## config.mk

```make
export PLATFORM = asap7
export DESIGN_NAME = dmem_arbiter
export DESIGN_NICKNAME = d
export VERILOG_FILES = /design/src/rtl/dmem_arbiter.sv
export SDC_FILE = /design/constraint.sdc
export NUM_CORES = 1
export LEC_CHECK = 0
export BUFFER_PORTS_ARGS = -buffer_cell BUFx2_ASAP7_75t_R
export CAP_MARGIN = 15
export CORE_AREA = 1 1 16 16.2
export CORNER = BC
export DETAILED_ROUTE_END_ITERATION = 7
export DIE_AREA = 0 0 17 17.2
export PLACE_DENSITY_LB_ADDON = 0.3
export SKIP_LAST_GASP = 1
export SLEW_MARGIN = 20
export SYNTH_ARGS = -nofsm -noshare
export SYNTH_HDL_FRONTEND = slang
export SYNTH_SLANG_ARGS = --single-unit
```

## constraint.sdc

```tcl
# times in ps, capacitances in fF
create_clock -name clk -period 170 [get_ports clk]
set_input_delay 34 -clock clk [delete_from_list [all_inputs] [get_ports clk]]
set_output_delay 34 -clock clk [all_outputs]
set_load 0.5 [all_outputs]
```

## src/rtl/dmem_arbiter.sv

```systemverilog
// rtl/dmem_arbiter.sv - single-port data memory arbiter between CPU load/store port and NoC NIC
// CPU-priority arbitration with NIC aging, bounded NIC burst lock and one-cycle read return steering.
module dmem_arbiter #(
    parameter int ADDR_W   = 32,
    parameter int DATA_W   = 64,
    parameter int MAX_WAIT = 4,
    parameter int LOCK_MAX = 8
) (
    input  logic              clk,
    input  logic              reset,
    input  logic              cpu_req_i,
    input  logic              cpu_wr_i,
    input  logic [ADDR_W-1:0] cpu_addr_i,
    input  logic [DATA_W-1:0] cpu_wdata_i,
    output logic              cpu_gnt_o,
    output logic              cpu_rvalid_o,
    output logic [DATA_W-1:0] cpu_rdata_o,
    input  logic              nic_req_i,
    input  logic              nic_wr_i,
    input  logic              nic_lock_i,
    input  logic [ADDR_W-1:0] nic_addr_i,
    input  logic [DATA_W-1:0] nic_wdata_i,
    output logic              nic_gnt_o,
    output logic              nic_rvalid_o,
    output logic [DATA_W-1:0] nic_rdata_o,
    output logic              mem_en_o,
    output logic              mem_wr_en_o,
    output logic [ADDR_W-1:0] mem_addr_o,
    output logic [DATA_W-1:0] mem_wdata_o,
    input  logic [DATA_W-1:0] mem_rdata_i,
    output logic              lock_active_o
);

    localparam int WAIT_W = $clog2(MAX_WAIT + 1);
    localparam int LOCK_W = $clog2(LOCK_MAX + 1);

    typedef enum logic [1:0] {
        ARB       = 2'd0,
        NIC_LOCK  = 2'd1,
        CPU_FIRST = 2'd2
    } state_t;

    state_t              state_q, state_d;
    logic [WAIT_W-1:0]   nic_wait_q, nic_wait_d;
    logic [LOCK_W-1:0]   lock_cnt_q, lock_cnt_d;
    logic [LOCK_W-1:0]   lock_cnt_inc;
    logic                cpu_rvalid_q, nic_rvalid_q;
    logic                cpu_gnt, nic_gnt;

    always_comb begin
        cpu_gnt = 1'b0;
        nic_gnt = 1'b0;
        case (state_q)
            ARB: begin
                if (nic_req_i && nic_wait_q == WAIT_W'(MAX_WAIT)) begin
                    nic_gnt = 1'b1;
                end else if (cpu_req_i) begin
                    cpu_gnt = 1'b1;
                end else begin
                    nic_gnt = nic_req_i;
                end
            end
            NIC_LOCK: nic_gnt = nic_req_i;
            CPU_FIRST: begin
                if (cpu_req_i) begin
                    cpu_gnt = 1'b1;
                end else begin
                    nic_gnt = nic_req_i;
                end
            end
            default: ;
        endcase
        if (!reset) begin
            cpu_gnt = 1'b0;
            nic_gnt = 1'b0;
        end
    end

    // The ARB grant that opens a burst already counts as the first of LOCK_MAX.
    always_comb begin
        state_d      = state_q;
        lock_cnt_d   = lock_cnt_q;
        lock_cnt_inc = lock_cnt_q + LOCK_W'(nic_gnt);
        case (state_q)
            ARB: begin
                lock_cnt_d = '0;
                if (nic_gnt && nic_lock_i) begin
                    if (LOCK_MAX == 1) begin
                        state_d = CPU_FIRST;
                    end else begin
                        state_d    = NIC_LOCK;
                        lock_cnt_d = LOCK_W'(1);
                    end
                end
            end
            NIC_LOCK: begin
                if (!nic_lock_i) begin
                    state_d    = ARB;
                    lock_cnt_d = '0;
                end else if (lock_cnt_inc == LOCK_W'(LOCK_MAX)) begin
                    state_d    = CPU_FIRST;
                    lock_cnt_d = '0;
                end else begin
                    lock_cnt_d = lock_cnt_inc;
                end
            end
            default: begin
                state_d    = ARB;
                lock_cnt_d = '0;
            end
        endcase

        if (nic_req_i && !nic_gnt) begin
            nic_wait_d = (nic_wait_q == WAIT_W'(MAX_WAIT)) ? nic_wait_q : nic_wait_q + WAIT_W'(1);
        end else begin
            nic_wait_d = '0;
        end
    end

    always_ff @(posedge clk) begin
        if (!reset) begin
            state_q      <= ARB;
            nic_wait_q   <= '0;
            lock_cnt_q   <= '0;
            cpu_rvalid_q <= 1'b0;
            nic_rvalid_q <= 1'b0;
        end else begin
            state_q      <= state_d;
            nic_wait_q   <= nic_wait_d;
            lock_cnt_q   <= lock_cnt_d;
            cpu_rvalid_q <= cpu_gnt && !cpu_wr_i;
            nic_rvalid_q <= nic_gnt && !nic_wr_i;
        end
    end

    always_comb begin
        mem_wr_en_o = 1'b0;
        mem_addr_o  = '0;
        mem_wdata_o = '0;
        if (cpu_gnt) begin
            mem_wr_en_o = cpu_wr_i;
            mem_addr_o  = cpu_addr_i;
            mem_wdata_o = cpu_wdata_i;
        end else if (nic_gnt) begin
            mem_wr_en_o = nic_wr_i;
            mem_addr_o  = nic_addr_i;
            mem_wdata_o = nic_wdata_i;
        end
    end

    assign mem_en_o      = cpu_gnt | nic_gnt;
    assign cpu_gnt_o     = cpu_gnt;
    assign nic_gnt_o     = nic_gnt;
    assign cpu_rvalid_o  = cpu_rvalid_q;
    assign nic_rvalid_o  = nic_rvalid_q;
    assign cpu_rdata_o   = cpu_rvalid_q ? mem_rdata_i : '0;
    assign nic_rdata_o   = nic_rvalid_q ? mem_rdata_i : '0;
    assign lock_active_o = (state_q == NIC_LOCK);

endmodule

```

==> results of run 1 <==
-- state kept, by name (all words and copies together) (netlist names) --
name and count:
state_q 2, nic_wait_q 3, nic_rvalid_o 1, lock_cnt_q 4, cpu_rvalid_o 1
-- cell families after synthesis --
family	Yosys count
buffers and inverters	61
AOI/OAI and AO/OA	112
and+or+nand+nor	159
DFF	11
xor gates and xnor gates	1
-- timing repair --
action	in CTS	in global routing
gates resized for setup	94	148
gates cloned	9	7
hold buffers	0	0
setup endpoints to repair	236	239
setup buffers	8	12
pin swaps	26	43
-- power by group --
part           switching [mW]  leakage (nW)  internal [mW]
Clock                  0.0338         0.272         0.0496
Sequential            0.00193          1.85          0.100
Combinational           0.190          65.4          0.312
-- per-stage QoR --
| step | utilization [%] | total power [mW] | hold WS (ps) | cells |
|---|---|---|---|---|
| 6_report | 38.4 | 0.688 | 5.25 | 969 |
| 2_1_floorplan | - | 0.261 | 30.4 | 344 |
| 4_1_cts | 35.1 | 0.647 | 5.28 | 955 |
| 3_5_place_dp | 32.8 | 0.527 | 44.3 | 934 |
| 3_3_place_gp | 32.8 | 0.529 | 44.2 | 934 |
| 5_1_grt | 38.4 | 0.709 | 5.29 | 969 |
-- critical path, stage by stage (launching register included) --
cell and delay [ps]:
DFFHQNx2 43, AND2x4 16, AND4x2 28, NOR2x2 15, BUFx6f 22, AO32x1 28
BUFx2 14
-- routing by layer --
metal | GRT usage [%] | wire [um]
M2 | 15.6 | 725
M3 | 19.7 | 1260
M4 | 7.78 | 539
M5 | 4.51 | 217
M6 | 0 | 0
M7 | 0 | 0
-- area by class of cell --
class,count,area share [%]
timing repair buffer,554,53.7
multi-input combinational,273,37.5
tap,112,3.76
sequential,11,3.71
inverter,14,0.806
clock buffer,4,0.437
timing repair inverter,1,0.0672
-- final timing paths --
| kind | start | endpoint | slack [ps] | cells past startpoint |
|---|---|---|---|---|
| max | nic_wait_q[0] | mem_wdata_o[52] | -72 | 6 |
| min reg2reg | lock_cnt_q[2] | lock_cnt_q[2] | 56 | 3 |
| max reg2reg | state_q[1] | lock_cnt_q[3] | -6 | 6 |
| min | nic_wr_i | nic_rvalid_o | 5 | 2 |
-- placed cells by master, fill, tap and decap left out, drive strengths merged --
master,count
AND2,133
AND4,3
XOR2,1
AND3,6
AND5,1
OA31,1
INV,15
BUF,558
OR3,4
DFFHQN,11
OAI21,1
OA211,6
AO32,98
NOR3,1
OR2,3
NAND2,5
OA21,3
NOR2,3
AO31,2
AO21,1
AOI21,1
==> flow_summary.rst, run 1 <==
.. list-table::
   :header-rows: 1

   * - Metric
     - Value
   * - Number of antenna repair diodes
     - 0
   * - Width of the die
     - 17 um
   * - GRT Util Overall
     - 9.66%
   * - Deepest clock path buffer count
     - 2
   * - Post-route minimum period
     - 242 ps
   * - Crit Path Max Fanout
     - 31
   * - Remaining routing DRC violations
     - 0
   * - Ratio of routed vias to standard cells
     - 6.70
   * - Share of the yosys chip area belonging to registers
     - 9.17%
   * - Clock-pin slew of the registers on the worst-case setup and hold paths
     - 12 ps
   * - Sequential cell area
     - 3.22 sq um
   * - Area taken by multi-input logic gates
     - 32.5 sq um
   * - Setup TNS
     - -8987 ps
   * - Fraction of layout instances using a drive strength above 1
     - 83.7%
   * - Core outline area
     - 226 sq um
   * - Startpoint Class
     - flip-flop
   * - Vias in the first global route
     - 6149
   * - DRT Wirelength
     - 2.75 mm
   * - Routability-driven placement congestion ratio
     - 0.659
   * - Max frequency
     - 4.13 GHz
   * - Slew of the pin with the lowest slew margin
     - 50.0 ps
   * - Share of synthesized cell area in full adder, half adder and majority cells
     - 0%
   * - Synthesized flop and latch total
     - 11
   * - Num rows
     - 56
   * - Number of vias in the routed layout
     - 6489
   * - LEAKAGE
     - 67.6 nW
   * - Maximum level of the CTS H-tree
     - 1
   * - Unrepaired setup endpoints after global routing
     - true
   * - Power density over the cells
     - 7930 mW/mm^2
   * - Hold Path Class
     - input port to flip-flop
   * - Post-synthesis net count
     - 607
   * - Most area-consuming cells after synthesis
     - AND2x2, AO32x1, BUFx2
   * - Final HPWL DP
     - 2.16 mm
   * - Final Hold Vio Count
     - 0
   * - Number of synthesis warnings
     - 1
   * - Area share of the largest cell type after synthesis
     - 33.0%
   * - Final setup slack of the worst path
     - -72.3 ps
   * - Final setup skew
     - 1.19 ps
   * - Violation count after the first detailed-route iteration
     - 143
   * - Critical Path End Type
     - primary output
   * - Post-placement cell area
     - 74.2 sq um
   * - Arrival time of data at the critical path endpoint
     - 208 ps
   * - Number of max-cap violations
     - 0
   * - Die Span Y
     - 17.2 um
   * - Number of buffers inserted during clock tree synthesis
     - 3
   * - Detailed-routing iteration count for the pre-antenna-repair pass
     - 4
   * - Number of primary I/O pins
     - 494
   * - Portion of the clock cycle consumed by the worst path in the final layout
     - 143%
   * - Root cell of the clock tree
     - BUFx4
   * - Maximum number of pins on one net before global-route repair
     - 48
   * - Violated checks
     - setup timing
   * - Port Buf Inserts
     - 493
   * - Simple-gate share of the synthesized area
     - 40.6%
   * - Compound-cell area share of the yosys netlist
     - 38.1%
   * - CP Class
     - flip-flop to primary output
   * - Final nets
     - 1121
   * - Number of fill cells
     - 1059
   * - Post-DR wirelength/cell
     - 2.83 um
   * - Final setup violation count
     - 236
   * - CTS tree
     - done
   * - Cell type with the highest aggregate area in the netlist
     - AND2x2
   * - Area added between synthesis and finish
     - 148%
   * - Leading cell type by number of instances after synthesis
     - AND2x2
   * - Routed Antenna Nets
     - 0
   * - Status
     - finished, violations left
   * - Worst-Skew Late Latency
     - 36 ps
   * - Critical Path RT
     - 136 ps
   * - XOR/XNOR share of the synthesized area
     - 0.459%
   * - Final std cell area, no fill
     - 86.8 sq um
   * - Slew HR
     - 84.4%
   * - First-pass GRT wire length
     - 3.52 mm
   * - Ranking of synthesized cells by instance count
     - AND2x2, AO32x1, BUFx2
   * - Congestion Overflow GR
     - 0
   * - Fraction of registers with async set/reset
     - 0%
   * - Post-Place Worst Slack
     - -30.0 ps
   * - Initial core utilization
     - 15.5%
   * - Most used flip-flop cell after synthesis
     - DFFHQNx1
   * - Die area
     - 292 sq um
   * - Cell Area, Synth
     - 35.0 sq um
   * - Main combinational cell family by area after synthesis
     - simple AND/OR/NAND/NOR gates
   * - Number of pins exceeding their max-slew limit in the final report
     - 0
   * - Worst supply voltage drop on vdd
     - 2.33 mV
   * - Count of mapped cells out of synthesis
     - 344
   * - Count of distinct cell types in the synthesized netlist
     - 25
   * - Clock sink count
     - 11
   * - Synthesized area divided by synthesized cell count
     - 0.102 sq um
No activity file was read; power rests on OpenSTA's default activity.
==> run 2: changes to the inputs <==
SETUP_SLACK_MARGIN = 10.0   (was default)
==> run 2 against run 1 <==
  * The flow still finishes with violations (setup timing)
  * Clock power increased by 0.8%
  * Non-clock buffer count increased by 1
  * Worst setup slack got worse by 1.8 ps
  * Hold slack improved by 0.21 ps
  * Clock skew about the same
  * Largest power group unchanged
==> flow_summary.rst, run 2 (synthesized netlist as in run 1, its figures left out) <==
.. list-table::
   :header-rows: 1

   * - Metric
     - Value
   * - Final setup violation count
     - 235 (-0.42%)
   * - LEAKAGE
     - 71.3 nW (+5.6%)
   * - Registers with the most flip-flops
     - lock_cnt_q (4), nic_wait_q (3), state_q (2)
   * - Number of antenna repair diodes
     - 0 (unchanged)
   * - Clock sink count
     - 11 (unchanged)
   * - Post-route minimum period
     - 244 ps (+1.83 ps)
   * - Worst supply voltage drop on vdd
     - 2.37 mV (+1.7%)
   * - CTS tree
     - done
   * - DRT Wirelength
     - 2.80 mm (+2.1%)
   * - Initial core utilization
     - 15.5% (unchanged)
   * - Maximum number of pins on one net before global-route repair
     - 48 (unchanged)
   * - Port Buf Inserts
     - 493 (unchanged)
   * - Post-DR wirelength/cell
     - 2.89 um (+1.9%)
   * - Die area
     - 292 sq um (unchanged)
   * - Routability-driven placement congestion ratio
     - 0.659 (unchanged)
   * - Width of the die
     - 17 um (unchanged)
   * - CP Class
     - flip-flop to primary output
   * - Fraction of layout instances using a drive strength above 1
     - 83.8% (+0.15 points)
   * - Die Span Y
     - 17.2 um (unchanged)
   * - Hold Path Class
     - input port to flip-flop
   * - Most common library cell in the layout ignoring fill and taps
     - BUFx2
   * - Final nets
     - 1123 (+0.18%)
   * - Clock-pin slew of the registers on the worst-case setup and hold paths
     - 12 ps (about the same)
   * - Slew HR
     - 82.9% (-1.5 points)
   * - Instance count after placement with tap cells included
     - 934 (unchanged)
   * - First-pass GRT wire length
     - 3.62 mm (+2.7%)
   * - Maximum level of the CTS H-tree
     - 1 (unchanged)
   * - Critical Path End Type
     - primary output
   * - Unrepaired setup endpoints after global routing
     - true
   * - Reg with most FFs
     - lock_cnt_q
   * - Crit Path Max Fanout
     - 47 (+52%)
   * - Number of max-cap violations
     - 0 (unchanged)
   * - Flip-flop count of the largest register, all copies and words added
     - 4 (unchanged)
   * - Area added between synthesis and finish
     - 155%
   * - Worst-case hold slack
     - 5.46 ps (+0.206 ps)
   * - Final setup skew
     - 1.24 ps (+0.0484 ps)
   * - Violated checks
     - setup timing
   * - Routed Antenna Nets
     - 0 (unchanged)
   * - Core outline area
     - 226 sq um (unchanged)
   * - Congestion Overflow GR
     - 0 (unchanged)
   * - Number of primary I/O pins
     - 494 (unchanged)
   * - Portion of the clock cycle consumed by the worst path in the final layout
     - 144% (+1.1 points)
   * - Final setup slack of the worst path
     - -74.2 ps (-1.83 ps)
   * - Slew of the pin with the lowest slew margin
     - 54.7 ps (+4.76 ps)
   * - Power density over the cells
     - 7880 mW/mm^2 (-0.62%)
   * - Startpoint Class
     - flip-flop
   * - Final cell count without fillers
     - 971 (+0.21%)
   * - Root cell of the clock tree
     - BUFx4
   * - Top library cells by usage in the layout, fill and taps aside
     - BUFx2, AND2x4, BUFx3
   * - Number of buffers inserted during clock tree synthesis
     - 3 (unchanged)
   * - GRT Util Overall
     - 9.98% (+0.31 points)
   * - Status
     - finished, violations left
   * - Violation count after the first detailed-route iteration
     - 115 (-20%)
   * - Ratio of routed vias to standard cells
     - 6.79 (+1.3%)
   * - Num rows
     - 56 (unchanged)
   * - Vias in the first global route
     - 6190 (+0.67%)
   * - Number of pins exceeding their max-slew limit in the final report
     - 0 (unchanged)
   * - Arrival time of data at the critical path endpoint
     - 210 ps (+2 ps)
   * - Final HPWL DP
     - 2.16 mm (unchanged)
   * - Final Hold Vio Count
     - 0 (unchanged)
   * - Number of vias in the routed layout
     - 6589 (+1.5%)
   * - Deepest clock path buffer count
     - 2 (unchanged)
   * - Max frequency
     - 4.10 GHz (-0.75%)
   * - Detailed-routing iteration count for the pre-antenna-repair pass
     - 4 (unchanged)
   * - Critical Path RT
     - 136 ps (about the same)
   * - Remaining routing DRC violations
     - 0 (unchanged)
   * - Worst-Skew Late Latency
     - 36 ps (about the same)
   * - Number of fill cells
     - 1062 (+0.28%)
==> run 2: changes by cell type in the layout (fill, tap and decap cells not counted), sizes merged <==
cell	previous run	this run
BUF	558	559
INV	15	16
==> run 2: area by class of cell <==
cell class	count	area, sq um	area share (%)
Multi-Input combinational cell	273	34.2	38.4
Timing Repair inverter	2	0.117	0.131
Sequential cell	11	3.22	3.61
Tap cell	112	3.27	3.66
Inverter	14	0.729	0.818
Timing Repair Buffer	555	47.3	53.0
Clock buffer	4	0.379	0.425
==> run 2: worst paths after layout <==
check	startpoint	endpoint	slack, ps	depth (start not counted)
setup / recovery	nic_wait_q[0]	mem_wdata_o[52]	-74	6
hold / removal	nic_wr_i	nic_rvalid_o	5	2
setup reg to reg	state_q[1]	lock_cnt_q[3]	-7	6
hold reg to reg	lock_cnt_q[2]	lock_cnt_q[2]	56	3
==> run 2: per-layer routing <==
layer	wire, um	vias to the layer above	GRT usage (%)
M4	542	244	7.82
M2	759	3257	16.1
M7	0	-	0
M5	234	2	4.77
M6	0	0	0
M1	-	2339	-
M3	1270	747	20.4
==> run 2: what timing repair did <==
item	4_1_cts	5_1_grt
hold endpoints to repair	0	0
gates cloned	14	5
setup endpoints to repair	238	241
setup buffers	8	12
resized for setup	121	207
hold buffers	0	0
pin swaps	36	63
==> run 2: report_power, final <==
| group | internal [mW] | switching (mW) |
|---|---|---|
| clock | 0.0496 | 0.0345 |
| combinational | 0.320 | 0.196 |
| sequential | 0.100 | 0.00217 |
| total | 0.470 | 0.233 |
==> run 2: worst max-delay path, stage by stage, from the launching register on <==
cell and delay [ps]:
DFFHQNx2 43, AND2x4 16, BUFx3 12, AO31x2 21, BUFx6f 22, AO32x1 32
BUFx2 14
==> run 2: metrics by stage <==
| stage | total power, mW | TNS [ps] | instance area (sq um) | setup slack [ps] | utilization, % |
|---|---|---|---|---|---|
| after floorplan | 0.261 | -1702 | 35.1 | -17.5 | - |
| after global placement | 0.529 | -2769 | 74.2 | -30.3 | 32.8 |
| after detailed placement | 0.527 | -2810 | 74.2 | -30.0 | 32.8 |
| after CTS | 0.654 | -8806 | 80.7 | -70.1 | 35.7 |
| after global routing | 0.723 | -10019 | 89.2 | -75.8 | 39.4 |
| final | 0.702 | -9185 | 89.2 | -74.2 | 39.4 |
==> run 3: changes to the inputs <==
--- a/config.mk
+++ b/config.mk
@@ -13,5 +13,5 @@
 export DIE_AREA = 0 0 17 17.2
 export PLACE_DENSITY_LB_ADDON = 0.3
-export SETUP_SLACK_MARGIN = 10.0
+export SETUP_SLACK_MARGIN = 15.0
 export SKIP_LAST_GASP = 1
 export SLEW_MARGIN = 20
==> constraint.sdc (replaced) <==
# times in ps, capacitances in fF
create_clock -name clk -period 170 [get_ports clk]
set_input_delay 34 -clock clk [delete_from_list [all_inputs] [get_ports clk]]
set_output_delay 34 -clock clk [all_outputs]
set_load 5 [all_outputs]
==> run 3 against run 2 <==
  * The run still ends with setup timing unresolved
  * Clock skew hardly changed
  * Clock-buffer cell count stayed put
  * Sequential share of layout area is 0.47 points lower
  * Register-to-register slack worse by 4 ps
  * Critical path type unchanged
==> flow_summary.rst, run 3 (synthesized netlist as in run 1, its figures left out) <==
.. list-table::
   :header-rows: 1

   * - Metric
     - Value
   * - Vias in the first global route
     - 6363 (+2.8%)
   * - M2 track demand over resource
     - 18.3% (+2.2 points)
   * - Violation count after the first detailed-route iteration
     - 142 (+23%)
   * - First-pass GRT wire length
     - 3.83 mm (+5.9%)
   * - LEAKAGE
     - 91.4 nW (+28%)
   * - Number of buffers inserted during clock tree synthesis
     - 3 (unchanged)
   * - Remaining routing DRC violations
     - 0 (unchanged)
   * - Worst supply voltage drop on vdd
     - 1.74 mV (-27%)
   * - Initial core utilization
     - 15.5% (unchanged)
   * - Number of primary I/O pins
     - 494 (unchanged)
   * - CP Class
     - flip-flop to primary output
   * - Clock sink count
     - 11 (unchanged)
   * - Number of antenna repair diodes
     - 0 (unchanged)
   * - Congestion Overflow GR
     - 0 (unchanged)
   * - Ratio of routed vias to standard cells
     - 6.78 (about the same)
   * - Width of the die
     - 17 um (unchanged)
   * - Top library cells by usage in the layout, fill and taps aside
     - BUFx2, BUFx6f, AND2x4
   * - Number of pins exceeding their max-slew limit in the final report
     - 0 (unchanged)
   * - Number of vias in the routed layout
     - 6662 (+1.1%)
   * - Clock-pin slew of the registers on the worst-case setup and hold paths
     - 12 ps (about the same)
   * - Net Sw Frac
     - 41.4% (+8.3 points)
   * - Maximum number of pins on one net before global-route repair
     - 41 (-15%)
   * - Fraction of layout instances using a drive strength above 1
     - 85.7% (+1.9 points)
   * - Worst-case hold slack
     - 6.46 ps (+0.999 ps)
   * - Portion of the clock cycle consumed by the worst path in the final layout
     - 147% (+3.2 points)
   * - Area taken by multi-input logic gates
     - 35.3 sq um (+3.3%)
   * - Reg with most FFs
     - lock_cnt_q
   * - Violated checks
     - setup timing
   * - Worst-Skew Late Latency
     - 36 ps (about the same)
   * - M3 Use GR
     - 20.3% (-0.091 points)
   * - Flip-flop count of the largest register, all copies and words added
     - 4 (unchanged)
   * - Max frequency
     - 4.01 GHz (-2.2%)
   * - Die area
     - 292 sq um (unchanged)
   * - Final setup violation count
     - 238 (+1.3%)
   * - M4 Track Usage GR
     - 7.98% (+0.16 points)
   * - Port Buf Inserts
     - 493 (unchanged)
   * - Core outline area
     - 226 sq um (unchanged)
   * - Final nets
     - 1134 (+0.98%)
   * - Deepest clock path buffer count
     - 2 (unchanged)
   * - Registers with the most flip-flops
     - lock_cnt_q (4), nic_wait_q (3), state_q (2)
   * - Hold Path Class
     - input port to flip-flop
   * - Share of total power in the clock network
     - 9.0% (-3.0 points)
   * - Post-DR wirelength/cell
     - 2.95 um (+2.4%)
   * - CTS tree
     - done
   * - Logic gate share of total power
     - 80.1% (+6.7 points)
   * - Final setup skew
     - 1.23 ps (-0.00525 ps)
   * - Area added between synthesis and finish
     - 193%
   * - Routed Antenna Nets
     - 0 (unchanged)
   * - Post-route minimum period
     - 250 ps (+5.39 ps)
   * - Seq pwr share
     - 10.8% (-3.8 points)
   * - Slew of the pin with the lowest slew margin
     - 36.6 ps (-18.1 ps)
   * - Final HPWL DP
     - 2.03 mm (-5.8%)
   * - Arrival time of data at the critical path endpoint
     - 216 ps (+5 ps)
   * - Num rows
     - 56 (unchanged)
   * - Root cell of the clock tree
     - BUFx4
   * - Slew HR
     - 88.6% (+5.7 points)
   * - Internal power contribution
     - 0.552 mW (+17%)
   * - Final Power
     - 0.942 mW (+34%)
   * - Net switching component of the power
     - 0.390 mW (+68%)
   * - Number of cells on the worst hold path
     - 2 (unchanged)
   * - Most common library cell in the layout ignoring fill and taps
     - BUFx2
   * - Detailed-routing iteration count for the pre-antenna-repair pass
     - 4 (unchanged)
   * - Post-placement cell area
     - 74.3 sq um (+0.12%)
   * - Crit Path Max Fanout
     - 13 (-72%)
   * - Routability-driven placement congestion ratio
     - 0.620 (-6.0%)
   * - Power density over the cells
     - 9210 mW/mm^2 (+17%)
   * - Post-Place Worst Slack
     - -42.2 ps (-12.2 ps)
   * - GR peak layer
     - M3
   * - Sequential cell area
     - 3.22 sq um (unchanged)
   * - Critical Path End Type
     - primary output
   * - Die Span Y
     - 17.2 um (unchanged)
   * - DRT Wirelength
     - 2.90 mm (+3.5%)
   * - Count of cells along the worst register-to-register path
     - 6 (unchanged)
   * - Final std cell area, no fill
     - 102 sq um (+15%)
   * - GRT Util Overall
     - 10.5% (+0.48 points)
   * - Final Hold Vio Count
     - 0 (unchanged)
   * - Unrepaired setup endpoints after global routing
     - true
   * - Maximum level of the CTS H-tree
     - 1 (unchanged)
   * - Number of max-cap violations
     - 0 (unchanged)
   * - Status
     - finished, violations left
   * - Final setup slack of the worst path
     - -79.6 ps (-5.39 ps)
   * - Critical Path RT
     - 136 ps (about the same)
   * - Startpoint Class
     - flip-flop
   * - Number of fill cells
     - 949 (-11%)
## run 3: worst paths after layout
check	end	startpoint	slack, ps
max	mem_wdata_o[61]	nic_wait_q[0]	-80
max reg2reg	lock_cnt_q[3]	state_q[1]	-11
min	nic_rvalid_o	nic_wr_i	6
min reg2reg	lock_cnt_q[2]	lock_cnt_q[2]	55
## run 3: final cells by class
type                    count  share of cell area [%]
clock buffers               4                   0.370
inverters                  14                   0.698
multi-input cells         272                    34.5
flip-flops and latches     11                    3.15
well taps                 112                    3.19
repair buffers            569                    58.1
## run 3: what timing repair did
action                                  4_1_cts  5_1_grt
pin swaps                                    52       30
gates resized for setup                     536      191
endpoints found under the setup margin      241      241
cloned                                       17        4
hold buffers                                  0        0
endpoints found under the hold margin         0        0
setup buffers                                17        6
## run 3: layer usage
layer  wire (um)  vias to the layer above
M1             -                     2358
M2           851                     3312
M3          1290                      778
M4           530                      214
M5           229                        0
M6             0                        0
M7             0                        -
## run 3: worst max-delay path, stage by stage, from the launching register on
cell,delay (ps)
DFFHQNx2,43
AND2x4,16
AND4x2,28
NOR2x2,11
BUFx6f,16
BUFx6f,17
AO32x2,26
BUFx3,17
## run 3: per-stage QoR
step	TNS, ps	std cells	util [%]
finish	-10506	982	45.3
global route	-11516	982	45.3
CTS	-9934	972	41.6
detailed placement	-3872	934	32.9
global placement	-3636	934	32.9
floorplan	-3118	344	-
## run 3: power by group through the flow
stage          sequential (mW)  combinational (mW)  clock (mW)
2_1_floorplan            0.106               0.303           0
3_3_place_gp             0.105               0.568           0
3_5_place_dp             0.105               0.566           0
4_1_cts                  0.102               0.700      0.0856
5_1_grt                  0.102               0.772      0.0880
6_report                 0.102               0.755      0.0851
